## src/rtl/bcd_pkg.sv

```systemverilog
// Shared types and constants for the sequential binary-to-BCD converter.
package bcd_pkg;

    typedef enum logic [1:0] {
        IDLE  = 2'd0,
        SHIFT = 2'd1,
        DONE  = 2'd2
    } state_e;

    localparam int unsigned BCD_W       = 4;
    localparam int unsigned ADD3_THRESH = 5;

    // ceil(n * log10(2)), with 30103/100000 standing in for log10(2)
    function automatic int unsigned min_digits(input int unsigned n);
        return (n * 30103 + 99999) / 100000;
    endfunction

endpackage

```

## src/rtl/bcd_digit_adj.sv

```systemverilog
// Double-dabble correction for one BCD digit: add 3 when the digit is 5 or more,
// so the following left shift carries correctly into the next digit.
module bcd_digit_adj
    import bcd_pkg::*;
(
    input  logic [BCD_W-1:0] digit_in,
    output logic [BCD_W-1:0] digit_out
);

    always_comb begin
        digit_out = digit_in;
        if (digit_in >= BCD_W'(ADD3_THRESH)) begin
            digit_out = digit_in + BCD_W'(3);
        end
    end

endmodule

```

## src/rtl/binary_to_bcd_seq.sv

```systemverilog
// Iterative double-dabble binary-to-BCD converter with valid/ready handshakes.
// Define BIN_TO_BCD_SIGNED_EN to treat bin_in as two's complement (sign on neg).
module binary_to_bcd_seq
    import bcd_pkg::*;
#(
    parameter int N      = 8,
    parameter int DIGITS = 3
) (
    input  logic                  clk,
    input  logic                  reset,
    input  logic [N-1:0]          bin_in,
    input  logic                  in_valid,
    output logic                  in_ready,
    output logic [4*DIGITS-1:0]   bcd_out,
    output logic                  neg,
    output logic                  out_valid,
    input  logic                  out_ready
);

    localparam int CNT_W = $clog2(N + 1);
    localparam int SCR_W = BCD_W * DIGITS;

    state_e             state_q, state_d;
    logic [N-1:0]       bin_q, bin_d;
    logic [SCR_W-1:0]   scr_q, scr_d;
    logic [SCR_W-1:0]   scr_adj;
    logic [CNT_W-1:0]   cnt_q, cnt_d;
    logic [SCR_W-1:0]   bcd_q, bcd_d;
    logic               sign_q, sign_d;
    logic               neg_q, neg_d;

    logic [N-1:0]       cap_mag;
    logic               cap_sign;

`ifdef BIN_TO_BCD_SIGNED_EN
    // Magnitude of the most negative value still fits in N unsigned bits.
    assign cap_sign = bin_in[N-1];
    assign cap_mag  = bin_in[N-1] ? -bin_in : bin_in;
`else
    assign cap_sign = 1'b0;
    assign cap_mag  = bin_in;
`endif

    for (genvar g = 0; g < DIGITS; g++) begin : g_adj
        bcd_digit_adj u_adj (
            .digit_in  (scr_q[g*BCD_W +: BCD_W]),
            .digit_out (scr_adj[g*BCD_W +: BCD_W])
        );
    end

    always_comb begin
        // NOTE: every signal gets a default first, so no path can infer a latch.
        state_d = state_q;
        bin_d   = bin_q;
        scr_d   = scr_q;
        cnt_d   = cnt_q;
        bcd_d   = bcd_q;
        sign_d  = sign_q;
        neg_d   = neg_q;

        unique case (state_q)
            IDLE: begin
                if (in_valid) begin
                    bin_d   = cap_mag;
                    scr_d   = '0;
                    cnt_d   = CNT_W'(N);
                    sign_d  = cap_sign;
                    state_d = SHIFT;
                end
            end
            SHIFT: begin
                // N shift steps, then one edge to publish the result register.
                if (cnt_q != '0) begin
                    {scr_d, bin_d} = {scr_adj, bin_q} << 1;
                    cnt_d          = cnt_q - CNT_W'(1);
                end else begin
                    bcd_d   = scr_q;
                    neg_d   = sign_q;
                    state_d = DONE;
                end
            end
            DONE: begin
                if (out_ready) begin
                    bcd_d   = '0;
                    neg_d   = 1'b0;
                    state_d = IDLE;
                end
            end
            default: state_d = IDLE;
        endcase
    end

    always_ff @(posedge clk) begin
        // NOTE: sequential state uses non-blocking assignments only.
        if (reset) begin
            state_q <= IDLE;
            bin_q   <= '0;
            scr_q   <= '0;
            cnt_q   <= '0;
            bcd_q   <= '0;
            sign_q  <= 1'b0;
            neg_q   <= 1'b0;
        end else begin
            state_q <= state_d;
            bin_q   <= bin_d;
            scr_q   <= scr_d;
            cnt_q   <= cnt_d;
            bcd_q   <= bcd_d;
            sign_q  <= sign_d;
            neg_q   <= neg_d;
        end
    end

    assign in_ready  = (state_q == IDLE);
    assign out_valid = (state_q == DONE);
    assign bcd_out   = bcd_q;
    assign neg       = neg_q;

endmodule

```

## config.mk

```make
export PLATFORM = ihp-sg13g2
export DESIGN_NAME = binary_to_bcd_seq
export DESIGN_NICKNAME = d
export VERILOG_FILES = /design/src/rtl/bcd_pkg.sv /design/src/rtl/bcd_digit_adj.sv /design/src/rtl/binary_to_bcd_seq.sv
export SDC_FILE = /design/constraint.sdc
export NUM_CORES = 1
export LEC_CHECK = 0
export BUFFER_PORTS_ARGS = -buffer_cell sg13g2_buf_4
export CORE_UTILIZATION = 45
export CTS_CLUSTER_SIZE = 5
export DETAILED_ROUTE_END_ITERATION = 10
export PLACE_DENSITY = 0.66
export SLEW_MARGIN = 20
export SYNTH_ARGS = -nofsm -noshare
export SYNTH_HDL_FRONTEND = slang
export SYNTH_SLANG_ARGS = --single-unit
```

## constraint.sdc

```tcl
create_clock -name clk -period 1.4 [get_ports clk]
set_input_delay 0.14 -clock clk [delete_from_list [all_inputs] [get_ports clk]]
set_output_delay 0.14 -clock clk [all_outputs]
set_load 0.005 [all_outputs]
```

# ---- Word-level counts from Yosys, hierarchy flattened
# Cells that the tools add are included.
dict set report word_totals {
  ff_bits 39
  in_bits 12
  output_inout_bits 15
  word_cells 48
}
dict set report op_classes {
  reduce_logical 7
  n_addsub 4
  n_lt_le_gt_ge 3
  mux 22
  eq_ne 6
}
# operator count
set op_table {}
lappend op_table {{$mux 12} 4}
lappend op_table {{$pmux 12 s2} 2}
lappend op_table {{$mux 4} 4}
lappend op_table {{$mux 8} 2}
lappend op_table {{$pmux 8 s2} 1}
lappend op_table {{$ge 4x3->1 const B} 3}
lappend op_table {{$reduce_and 3->1} 3}
lappend op_table {{$add 4x2->4 const B} 2}
lappend op_table {{$pmux 4 s2} 1}
lappend op_table {{$mux 2} 3}
lappend op_table {{$ne 2x2->1 const B} 3}
lappend op_table {{$pmux 2 s3} 1}
lappend op_table {{$reduce_bool 2->1} 2}
lappend op_table {{$reduce_bool 4->1} 1}
lappend op_table {{$sub 4x1->4 const B} 1}
lappend op_table {{$add 3x2->3 const B} 1}
lappend op_table {{$mux 3} 1}
lappend op_table {{$eq 2x1->1 const B} 1}
lappend op_table {{$eq 2x2->1 const B} 1}
lappend op_table {{$logic_not 2->1} 1}
lappend op_table {{$mux 1} 2}
lappend op_table {{$ne 2x1->1 const B} 1}
lappend op_table {{$pmux 1 s2} 1}

# ---- Longest topological paths before layout
# Gate-level depths: netlist (run 1).
dict set report logic_depth {
  word_depth 4
  mapped_depth 6
  depth_no_buf 4
}

# ---- Hierarchy
# Synthesis (run 1) repeated with hierarchy kept, for this count alone.
dict set report hier_totals {
  hier_cells 224
  area_unflattened_um2 3721.1
}
# mod seq_area_each_um2 n_inst area_each_um2 cells_each
set modules_own_cells {}
lappend modules_own_cells {binary_to_bcd_seq 1861.6 1 3291.2 185}
lappend modules_own_cells {bcd_digit_adj 0.0 3 143.3 13}

# ---- Worst setup path before layout (run 1)
# OpenSTA, ideal clock, no wires.
dict set report synth_timing {
  path_kind {register to register}
  from {register cnt_q[0]}
  to {register bcd_q[8] (netlist: bcd_out[8])}
  period_less_slack_ns 1.003
  stages_incl_launch_ff 6
  slack_ns 0.397
  t_required_ns 1.278
  setup_time_ns 0.122
  path_buffers 1
  t_arrival_ns 0.882
  cell_sequence {dfrbpq_1 -> nor4_2 -> nor2_2 -> nor2_2 -> buf_8 -> mux2_1}
}
dict set report synth_via {
  elab_chain_cells 3
}
# element line
set synth_rtl {}
lappend synth_rtl {{from (decl)} binary_to_bcd_seq.sv:27} ;# logic [CNT_W-1:0] cnt_q, cnt_d;
lappend synth_rtl {{from (signal assigned)} binary_to_bcd_seq.sv:107} ;# cnt_q <= cnt_d;
lappend synth_rtl {{$reduce_bool 4->1} binary_to_bcd_seq.sv:73} ;# if (cnt_q != '0) begin
lappend synth_rtl {{$ne 2x2->1 (no line)} -}
lappend synth_rtl {{$reduce_and 3->1 (no line)} -}
lappend synth_rtl {{to (signal assigned)} binary_to_bcd_seq.sv:100} ;# bcd_q <= '0;
lappend synth_rtl {{to (signal assigned)} binary_to_bcd_seq.sv:108} ;# bcd_q <= bcd_d;
lappend synth_rtl {{to (decl)} binary_to_bcd_seq.sv:28} ;# logic [SCR_W-1:0] bcd_q, bcd_d;
# No other way between the ends.
# A chain may end at the register's enable or synchronous reset.

# ---- Final worst setup path (run 1)
dict set report layout_timing {
  from {register cnt_q[3]}
  to {register bcd_q[7] (netlist: bcd_out[7])}
}
# Same word-level chain as after synthesis.

==> results.cfg, run 1 <==
[route]
ant_nets = 0
firstDrtPassIters = 4
wl_per_cell_um = 20.5
totalWireLength_um = 5960
post_drt_via_cell_ratio = 5.56
drc_errors = 0
vias = 1611
drt_iter0_markers = 55

[layout]
fillers = 420
register_area_mm2 = 0.00186
syn_to_final_growth_pct = 21.2
layout_common_cells = 38 x dfrbpq_1, 38 x tiehi, 34 x buf_4, 25 x a21oi_1, 21 x mux2_1
drive_above_1_share = 0.138
fin_nets = 302
insertedDiodeCount = 0
multiInputGateArea_mm2 = 0.00163

[power]
power_frac_seq = 0.685
p_int_mw = 1.87
combPwrFrac = 0.103
switchingPower_mw = 0.376
pwr-share-clk = 0.211
switching_share = 0.167
p_leak_nw = 233
peakVddDrop_mv = 2.85
p_per_area_mw_per_mm2 = 506

[clock_network]
clock_path_buffers = 2
root_buffer = buf_4
postCtsSetupBuffers = 0
cts-htree-levels = 3
cts.clk_slew.worst_paths_ps = 40
numCtsBuffers = 9
hold_buffers = 0
cts_resized = 0
clk_latency_ps = 220
cts_sinks = 38
tritoncts = built

[grt]
grt_pass1_wl_um = 9620
overflow = 0
top_usage_layer = Metal2
use_metal4 = 0.000913
track_usage = 0.0568
use_metal2 = 0.142
metal3_usage = 0.0908
antenna_found_initial = 0
grt_max_degree = 9
grt_pass1_vias = 1616

[timing]
slew_headroom = 0.902
fin_crit_sh = 0.891
drv_fanout = 0
rsz0062_at_grt = no
fin_skew_ps = 5.33
setup_violations = 0
fin_crit_ps = 1250
slew_violations = 0
hold_viol_final = 0
fin_tns_setup_ps = 0
worst_pin_slew_ps = 245
whs_ps = 79.5
fmax_mhz = 801

[logic_synthesis]
synth_xor_area_frac = 0.00794
synth_top_area_cell = dfrbpq_1
yosysSeqAreaShare = 0.509
synth_area_per_cell_um2 = 17.2
netlist_area_mm2 = 0.00366
synthSimpleGateAreaFrac = 0.218
synthTopCellsByArea = dfrbpq_1 51%, mux2_1 10%, a21oi_1 6.2%
synth_comb_area_leader = simple AND/OR/NAND/NOR gates
synth_ff_type = dfrbpq_1
synth_seq_cells = 38
synth_cells = 213
synthDominantCellAreaShare = 0.509
ys_types = 27
muxShareOfSynthArea = 0.104
synth_compound_area_frac = 0.116
yosysWarnings = 1

[setup_path]
required_ps = 1510
cp.arrival_ps = 1360
endpoint_kind = flop
worst-path-max-fanout = 8
worstSetupStartpointType = flop
crit_start = cnt_q[3]
timing.rr.start = cnt_q[3]
worstSetupPathType = flop to flop

[die]
num_rows = 23
start_util = 0.469
die_h_um = 125
dieArea_mm2 = 0.0157
io_pins = 27
nWellTaps = 0
core_mm2 = 0.00780
die_x_um = 125

[placed_design]
place_congestion = 0.458
post-dp-hpwl_um = 4530
numPortBuffers = 25

[worst_hold_path]
hold_class = input pin to flop
worstHoldStart = reset

[run_status]
status = finished, final reports clean

[run]
cap_violations = 0
-- area by class of cell --
class                           count  share of cell area
Tie cell                           39              0.0638
Multi-Input combinational cell    155               0.368
Sequential cell                    38               0.420
Inverter                            5             0.00614
Timing Repair Buffer               42               0.110
Clock buffer                        9              0.0295
Clock inverter                      2             0.00245
-- power by group through the flow --
stage          clock network (mW)  logic [mW]  registers (mW)
2_1_floorplan                   0       0.177            1.55
3_3_place_gp                    0       0.229            1.55
3_5_place_dp                    0       0.230            1.56
4_1_cts                     0.492       0.231            1.54
5_1_grt                     0.535       0.258            1.54
6_report                    0.475       0.232            1.54
-- cells in the mapped netlist (2+ instances only) --
| library cell | n |
|---|---|
| nor2_1 | 6 |
| nand2b_1 | 8 |
| o21ai_1 | 14 |
| buf_1 | 8 |
| buf_2 | 3 |
| nand2_1 | 14 |
| a21oi_1 | 25 |
| nor2b_1 | 16 |
| a221oi_1 | 4 |
| nand3_1 | 14 |
| nor4_1 | 4 |
| nor2_2 | 2 |
| xnor2_1 | 2 |
| and2_1 | 11 |
| nor3_1 | 9 |
| inv_1 | 5 |
| dfrbpq_1 | 38 |
| mux2_1 | 21 |
-- final timing paths --
path,to,slack [ps],cells after the start
setup / recovery,bcd_out[7],150,5
hold / removal,scr_q[2],80,2
setup reg to reg,bcd_out[7],150,5
hold reg to reg,bin_q[6],300,2
-- metrics by stage --
| step | cells | cell area [um^2] | worst slack [ps] | total power, mW | util |
|---|---|---|---|---|---|
| 6_report | 290 | 4430 | 152 | 2.24 | 0.568 |
| 5_1_grt | 290 | 4430 | 12.5 | 2.33 | 0.568 |
| 4_1_cts | 290 | 4430 | 108 | 2.26 | 0.568 |
| 3_5_place_dp | 279 | 4290 | 117 | 1.79 | 0.550 |
| 3_3_place_gp | 279 | 4290 | 158 | 1.78 | 0.550 |
| 2_1_floorplan | 250 | 3930 | 397 | 1.73 | - |
-- critical path, stage by stage, from the launching register on --
cell and delay (ps):
dfrbpq_1 220, nor4_2 260, nor2_2 120, nor2_2 160
buf_2 190, mux2_1 180
-- sequential cells by signal, summed over array words and instances, names as in the netlist --
name     cells
bcd_out     12
scr_q       12
bin_q        8
state_q      2
cnt_q        4
-- routing by layer --
| metal | vias to the layer above | wire length (um) | share of wire |
|---|---|---|---|
| Metal2 | 701 | 3150 | 0.53 |
| Metal4 | 0 | 88 | 0.015 |
| Metal3 | 22 | 2720 | 0.46 |
| Metal1 | 888 | - | - |
| Metal5 | - | 0 | 0 |
-- kinds of logic after synthesis --
kind of cell	after synthesis
mux	21
other cells	2
simple gates	88
buf+inv	18
flops	38
xor+xnor	2
compound gates	44
(Power assumes the default switching activity.)
==> run 2: changes to the inputs <==
--- a/config.mk
+++ b/config.mk
@@ -10,6 +10,7 @@
 export CTS_CLUSTER_SIZE = 5
 export DETAILED_ROUTE_END_ITERATION = 10
 export PLACE_DENSITY = 0.66
+export SETUP_SLACK_MARGIN = 0.4
 export SLEW_MARGIN = 20
 export SYNTH_ARGS = -nofsm -noshare
 export SYNTH_HDL_FRONTEND = slang
==> run 2 against run 1 <==
Against the previous run:
- clock skew up 0.65 ps
- highest routed layer unchanged
- hold slack better by 6.7 ps
- power up 3.7%
- sequential share of layout area down 2.2 points
- global-route usage up 0.33 points
- final cell count up 5.5%
- design area up 6.1%
- largest power group unchanged
- die area unchanged
- combinational power up 26%
- maximum frequency up 18%
- routed wire length up 6.6%
==> results.cfg, run 2 (synthesis gave the netlist of run 1 again) <==
[layout]
layout_commonest_cell = buf_4
insertedDiodeCount = 0
fin_nets = 318
syn_to_final_growth_pct = 28.6
fin_cells = 306
layout_common_cells = 39 x buf_4, 38 x tiehi, 33 x dfrbpq_1, 22 x a21oi_1, 22 x buf_1
postLayoutCoreUtil = 0.603
drive_above_1_share = 0.222

[setup_path]
cp_top_family = simple AND/OR/NAND/NOR gates
cpPeakStageDelay_ps = 200
required_ps = 1510
worstSetupStartpointType = flop
cp_slowest_cell = dfrbpq_2
r2r-end = bcd_out[9]
cp.arrival_ps = 1170
rrSetupSlack_ps = 350
reg2reg_depth = 6
cp_common_cell = nor2_2
crit_chain = buf_1 > nor4_2 > nor2_2 > nor2_2 > buf_8 > mux2_1
endpoint_kind = flop
worst-path-max-fanout = 7
critPathBufInv = 2
timing.rr.start = cnt_q[2]
worstSetupPathType = flop to flop

[clock_network]
tritoncts = built
cts.clk_slew.worst_paths_ps = 40
numCtsBuffers = 9
cts_sinks = 38
cts-htree-levels = 3
clk_latency_ps = 230
clock_path_buffers = 2
root_buffer = buf_4

[timing]
fin_crit_sh = 0.754
fin_crit_ps = 1050
fmax_mhz = 948
drv_fanout = 0
fin_skew_ps = 5.98
rsz0062_at_grt = yes
worst_pin_slew_ps = 192
whs_ps = 86.2
final.setup.worst_slack_ps = 345
setup_violations = 0
slew_headroom = 0.923
fin_tns_setup_ps = 0
hold_viol_final = 0
slew_violations = 0

[route]
wl_per_cell_um = 20.8
dr_wl_metal3_um = 2770
firstDrtPassIters = 4
post_drt_via_cell_ratio = 5.44
drc_errors = 0
ant_nets = 0
vias = 1665
metal4_wirelength_um = 58
top_layer = Metal4
wl_metal2_um = 3530
totalWireLength_um = 6350
drt_iter0_markers = 88

[die]
dieArea_mm2 = 0.0157
core_mm2 = 0.00780
io_pins = 27
num_rows = 23
start_util = 0.469
die_h_um = 125
die_x_um = 125
nWellTaps = 0

[placed_design]
place_ws_ps = 192
numPortBuffers = 25
place_congestion = 0.455
dp.cells = 280
post-dp-hpwl_um = 4540

[power]
power_frac_seq = 0.662
p_per_area_mw_per_mm2 = 495
p_int_mw = 1.91
combPwrFrac = 0.126
peakVddDrop_mv = 2.86
switchingPower_mw = 0.417
p_leak_nw = 214
switching_share = 0.179
pwr-share-clk = 0.212

[grt]
track_usage = 0.0602
overflow = 0
grt_pass1_vias = 1732
grt_pass1_wl_um = 10400
antenna_found_initial = 0
grt_max_degree = 9

[run_status]
status = finished, final reports clean

[worst_hold_path]
worstHoldStart = bin_in[0]
min_to = bin_q[0]
whs_path_depth = 3
hold_class = input pin to flop

[run]
cap_violations = 0
==> run 2: cell types whose count changed in the layout (fill, tap and decap cells not counted), moves of 3 or more <==
cell / delta
dfrbpq_1: -5
buf_4: +5
buf_1: +7
a21oi_1: -3
nand2_1: -4
a21oi_2: +3
dfrbpq_2: +5
nand2_2: +4
==> run 2: worst max path at each step <==
stage / startpoint / end / slack [ps] / depth (start not counted)
after floorplan: cnt_q[3] / bcd_out[8] / 420 / 5
after global placement: cnt_q[0] / cnt_q[0] / 200 / 5
after detailed placement: cnt_q[0] / cnt_q[0] / 190 / 5
after CTS: cnt_q[2] / cnt_q[0] / 360 / 5
after global routing: cnt_q[2] / bcd_out[11] / 290 / 6
final: cnt_q[2] / bcd_out[9] / 350 / 6
==> run 2: repair_timing <==
action	4_1_cts	5_1_grt
resized for setup	21	15
setup buffers	15	0
cloned	0	0
endpoints found under the setup margin	32	34
pin swaps	7	11
hold buffers	0	0
==> run 2: layer usage <==
metal   vias to the layer above  GRT usage
Metal2                      728      0.157
Metal4                        0          0
Metal5                        -          0
Metal3                       15     0.0920
Metal1                      922          -
==> run 2: layout make-up <==
type	count	area (um^2)
multi-input cells	155	1700
fillers	444	3100
repair buffers	58	679
inverters	5	27.2
clock buffers	9	131
tie cells	39	283
flip-flops and latches	38	1870
clock inverters	2	10.9
==> run 2: through the flow <==
| stage | total power [mW] | instance area (um^2) |
|---|---|---|
| after floorplan | 1.73 | 3930 |
| after global placement | 1.79 | 4300 |
| after global routing | 2.42 | 4700 |
| after CTS | 2.32 | 4620 |
| final | 2.33 | 4700 |
| after detailed placement | 1.79 | 4300 |
==> run 2: worst reg2reg max path, stage delays in order, from the launching register on <==
cell	delay (ps)
dfrbpq_2	200
buf_1	70
nor4_2	180
nor2_2	80
nor2_2	140
buf_8	130
mux2_1	150
==> run 2: power by group through the flow <==
stage | logic, mW | clock network [mW] | registers (mW)
3_5_place_dp | 0.236 | 0 | 1.56
2_1_floorplan | 0.177 | 0 | 1.55
3_3_place_gp | 0.234 | 0 | 1.56
6_report | 0.292 | 0.494 | 1.54
5_1_grt | 0.319 | 0.555 | 1.54
4_1_cts | 0.268 | 0.511 | 1.54
==> run 3: changes to the inputs <==
==> constraint.sdc (replaced) <==
create_clock -name clk -period 1.1 [get_ports clk]
set_input_delay 0.11 -clock clk [delete_from_list [all_inputs] [get_ports clk]]
set_output_delay 0.11 -clock clk [all_outputs]
set_load 0.005 [all_outputs]
==> run 3 against run 2 <==
Against the previous run:
- first-iteration DRC count shrank 15%
- sequential cell count did not move
- sequential power rose by 27%
- sequential share of layout area fell by 3.0 points
- setup slack worse by 280 ps
- final cell count grew 8.8%
==> results.cfg, run 3 (synthesis gave the netlist of run 1 again) <==
[layout]
multiInputGateArea_mm2 = 0.00174
insertedDiodeCount = 0
fin_nets = 340
postLayoutCoreUtil = 0.653
syn_to_final_growth_pct = 39.3
fin_cells = 333
layout_commonest_cell = tiehi
fillers = 396
drive_above_1_share = 0.264
layout_common_cells = 38 x tiehi, 36 x buf_4, 35 x buf_1, 32 x dfrbpq_1
register_area_mm2 = 0.00187
final_area_mm2 = 0.00510

[grt]
overflow = 0
use_metal4 = 0.00244
track_usage = 0.0621
antenna_found_initial = 0
use_metal2 = 0.169
metal3_usage = 0.0879
grt_max_degree = 9
top_usage_layer = Metal2
grt_pass1_wl_um = 10800
grt_pass1_vias = 1767

[setup_path]
cpPeakStageDelay_ps = 190
reg2reg_depth = 7
required_ps = 1200
timing.rr.start = cnt_q[0]
crit_end = scr_q[3]
cp_common_cell = nor4_2
cp_top_family = buffers and inverters
worstSetupStartpointType = flop
cp_slowest_cell = dfrbpq_2
cp.arrival_ps = 1130
critPathBufInv = 3
r2r-end = scr_q[3]
endpoint_kind = flop
worstSetupPathType = flop to flop
cp.depth = 7
crit_start = cnt_q[0]
crit_chain = buf_4 > nor4_2 > buf_2 > buf_8 > nor4_2 > o21ai_1 > a21oi_1
rrSetupSlack_ps = 70
worst-path-max-fanout = 3

[timing]
slew_violations = 0
fin_tns_setup_ps = 0
worst_pin_slew_ps = 194
hold_viol_final = 0
rsz0062_at_grt = yes
slew_headroom = 0.922
drv_fanout = 0
fin_crit_sh = 0.937
fin_crit_ps = 1030
fmax_mhz = 970
whs_ps = 66.1
setup_violations = 0
fin_skew_ps = 4.64

[die]
nWellTaps = 0
start_util = 0.469
num_rows = 23
core_mm2 = 0.00780
die_h_um = 125
dieArea_mm2 = 0.0157
io_pins = 27
die_x_um = 125

[route]
metal4_wirelength_um = 263
vias = 1780
drc_errors = 0
post_drt_via_cell_ratio = 5.35
ant_nets = 0
wl_per_cell_um = 20.3
totalWireLength_um = 6760
wl_metal2_um = 3790
firstDrtPassIters = 4
dr_wl_metal3_um = 2710
drt_iter0_markers = 75

[placed_design]
numPortBuffers = 25
place_area_mm2 = 0.00445
dp.cells = 286
place_congestion = 0.453
post-dp-hpwl_um = 4710

[clock_network]
numCtsBuffers = 9
hold_buffers = 0
root_buffer = buf_4
cts.clk_slew.worst_paths_ps = 40
clk_latency_ps = 220
cts-htree-levels = 3
tritoncts = built
clock_path_buffers = 2
cts_sinks = 38

[run]
cap_violations = 0

[run_status]
status = finished, final reports clean

[worst_hold_path]
hold_class = input pin to flop

[power]
p_leak_nw = 202
p_per_area_mw_per_mm2 = 617
peakVddDrop_mv = 10.5
==> run 3: cell count changes in the layout (fill, tap and decap cells not counted), moves of 2 or more <==
cell     delta
nand2_1     -3
buf_1      +13
buf_4       -3
nand2_2     +3
buf_2       +8
nor4_1      -2
buf_8       +8
nor4_2      +2
==> run 3: timing repair <==
item                                    in CTS  in global routing
endpoints found under the setup margin      40                 40
pin swaps                                   19                 13
resized for setup                           20                 16
setup buffers                               22                  9
==> run 3: final cells by class <==
class / instances / share of cell area
tie cells: 39 / 0.0555
clock buffers: 14 / 0.0328
inverters: 5 / 0.00534
repair buffers: 80 / 0.196
clock inverters: 2 / 0.00214
multi-input cells: 155 / 0.341
flip-flops and latches: 38 / 0.367
==> run 3: worst reg2reg max path: stages, from the launching register on <==
cell and delay [ps]:
dfrbpq_2 190, buf_4 80, nor4_2 170, buf_2 130, buf_8 80, nor4_2 40
o21ai_1 130, a21oi_1 90
==> run 3: through the flow <==
step	power, mW	setup slack, ps
finish	3.14	69.0
global route	3.27	-11.4
CTS	3.09	60.7
detailed placement	2.33	48.5
global placement	2.33	57.8
floorplan	2.23	123
==> run 3: how the worst min path moves through the flow <==
stage / depth (start not counted) / start / endpoint
floorplan: 2 / bin_in[0] / bin_q[0]
global placement: 2 / bin_q[7] / scr_q[0]
detailed placement: 2 / bin_q[7] / scr_q[0]
CTS: 3 / bin_in[0] / bin_q[0]
global route: 3 / bin_in[0] / bin_q[0]
finish: 3 / bin_in[0] / bin_q[0]
==> run 3: metal layers <==
layer | part of all wire | vias up
Metal1 | - | 968
Metal2 | 0.56 | 765
Metal3 | 0.40 | 47
Metal4 | 0.039 | 0
Metal5 | 0 | -
==> run 3: report_power, final <==
group | switching [mW] | internal, mW
logic | 0.207 | 0.287
registers | 0.0282 | 1.93
clock network | 0.334 | 0.356
total | 0.569 | 2.58
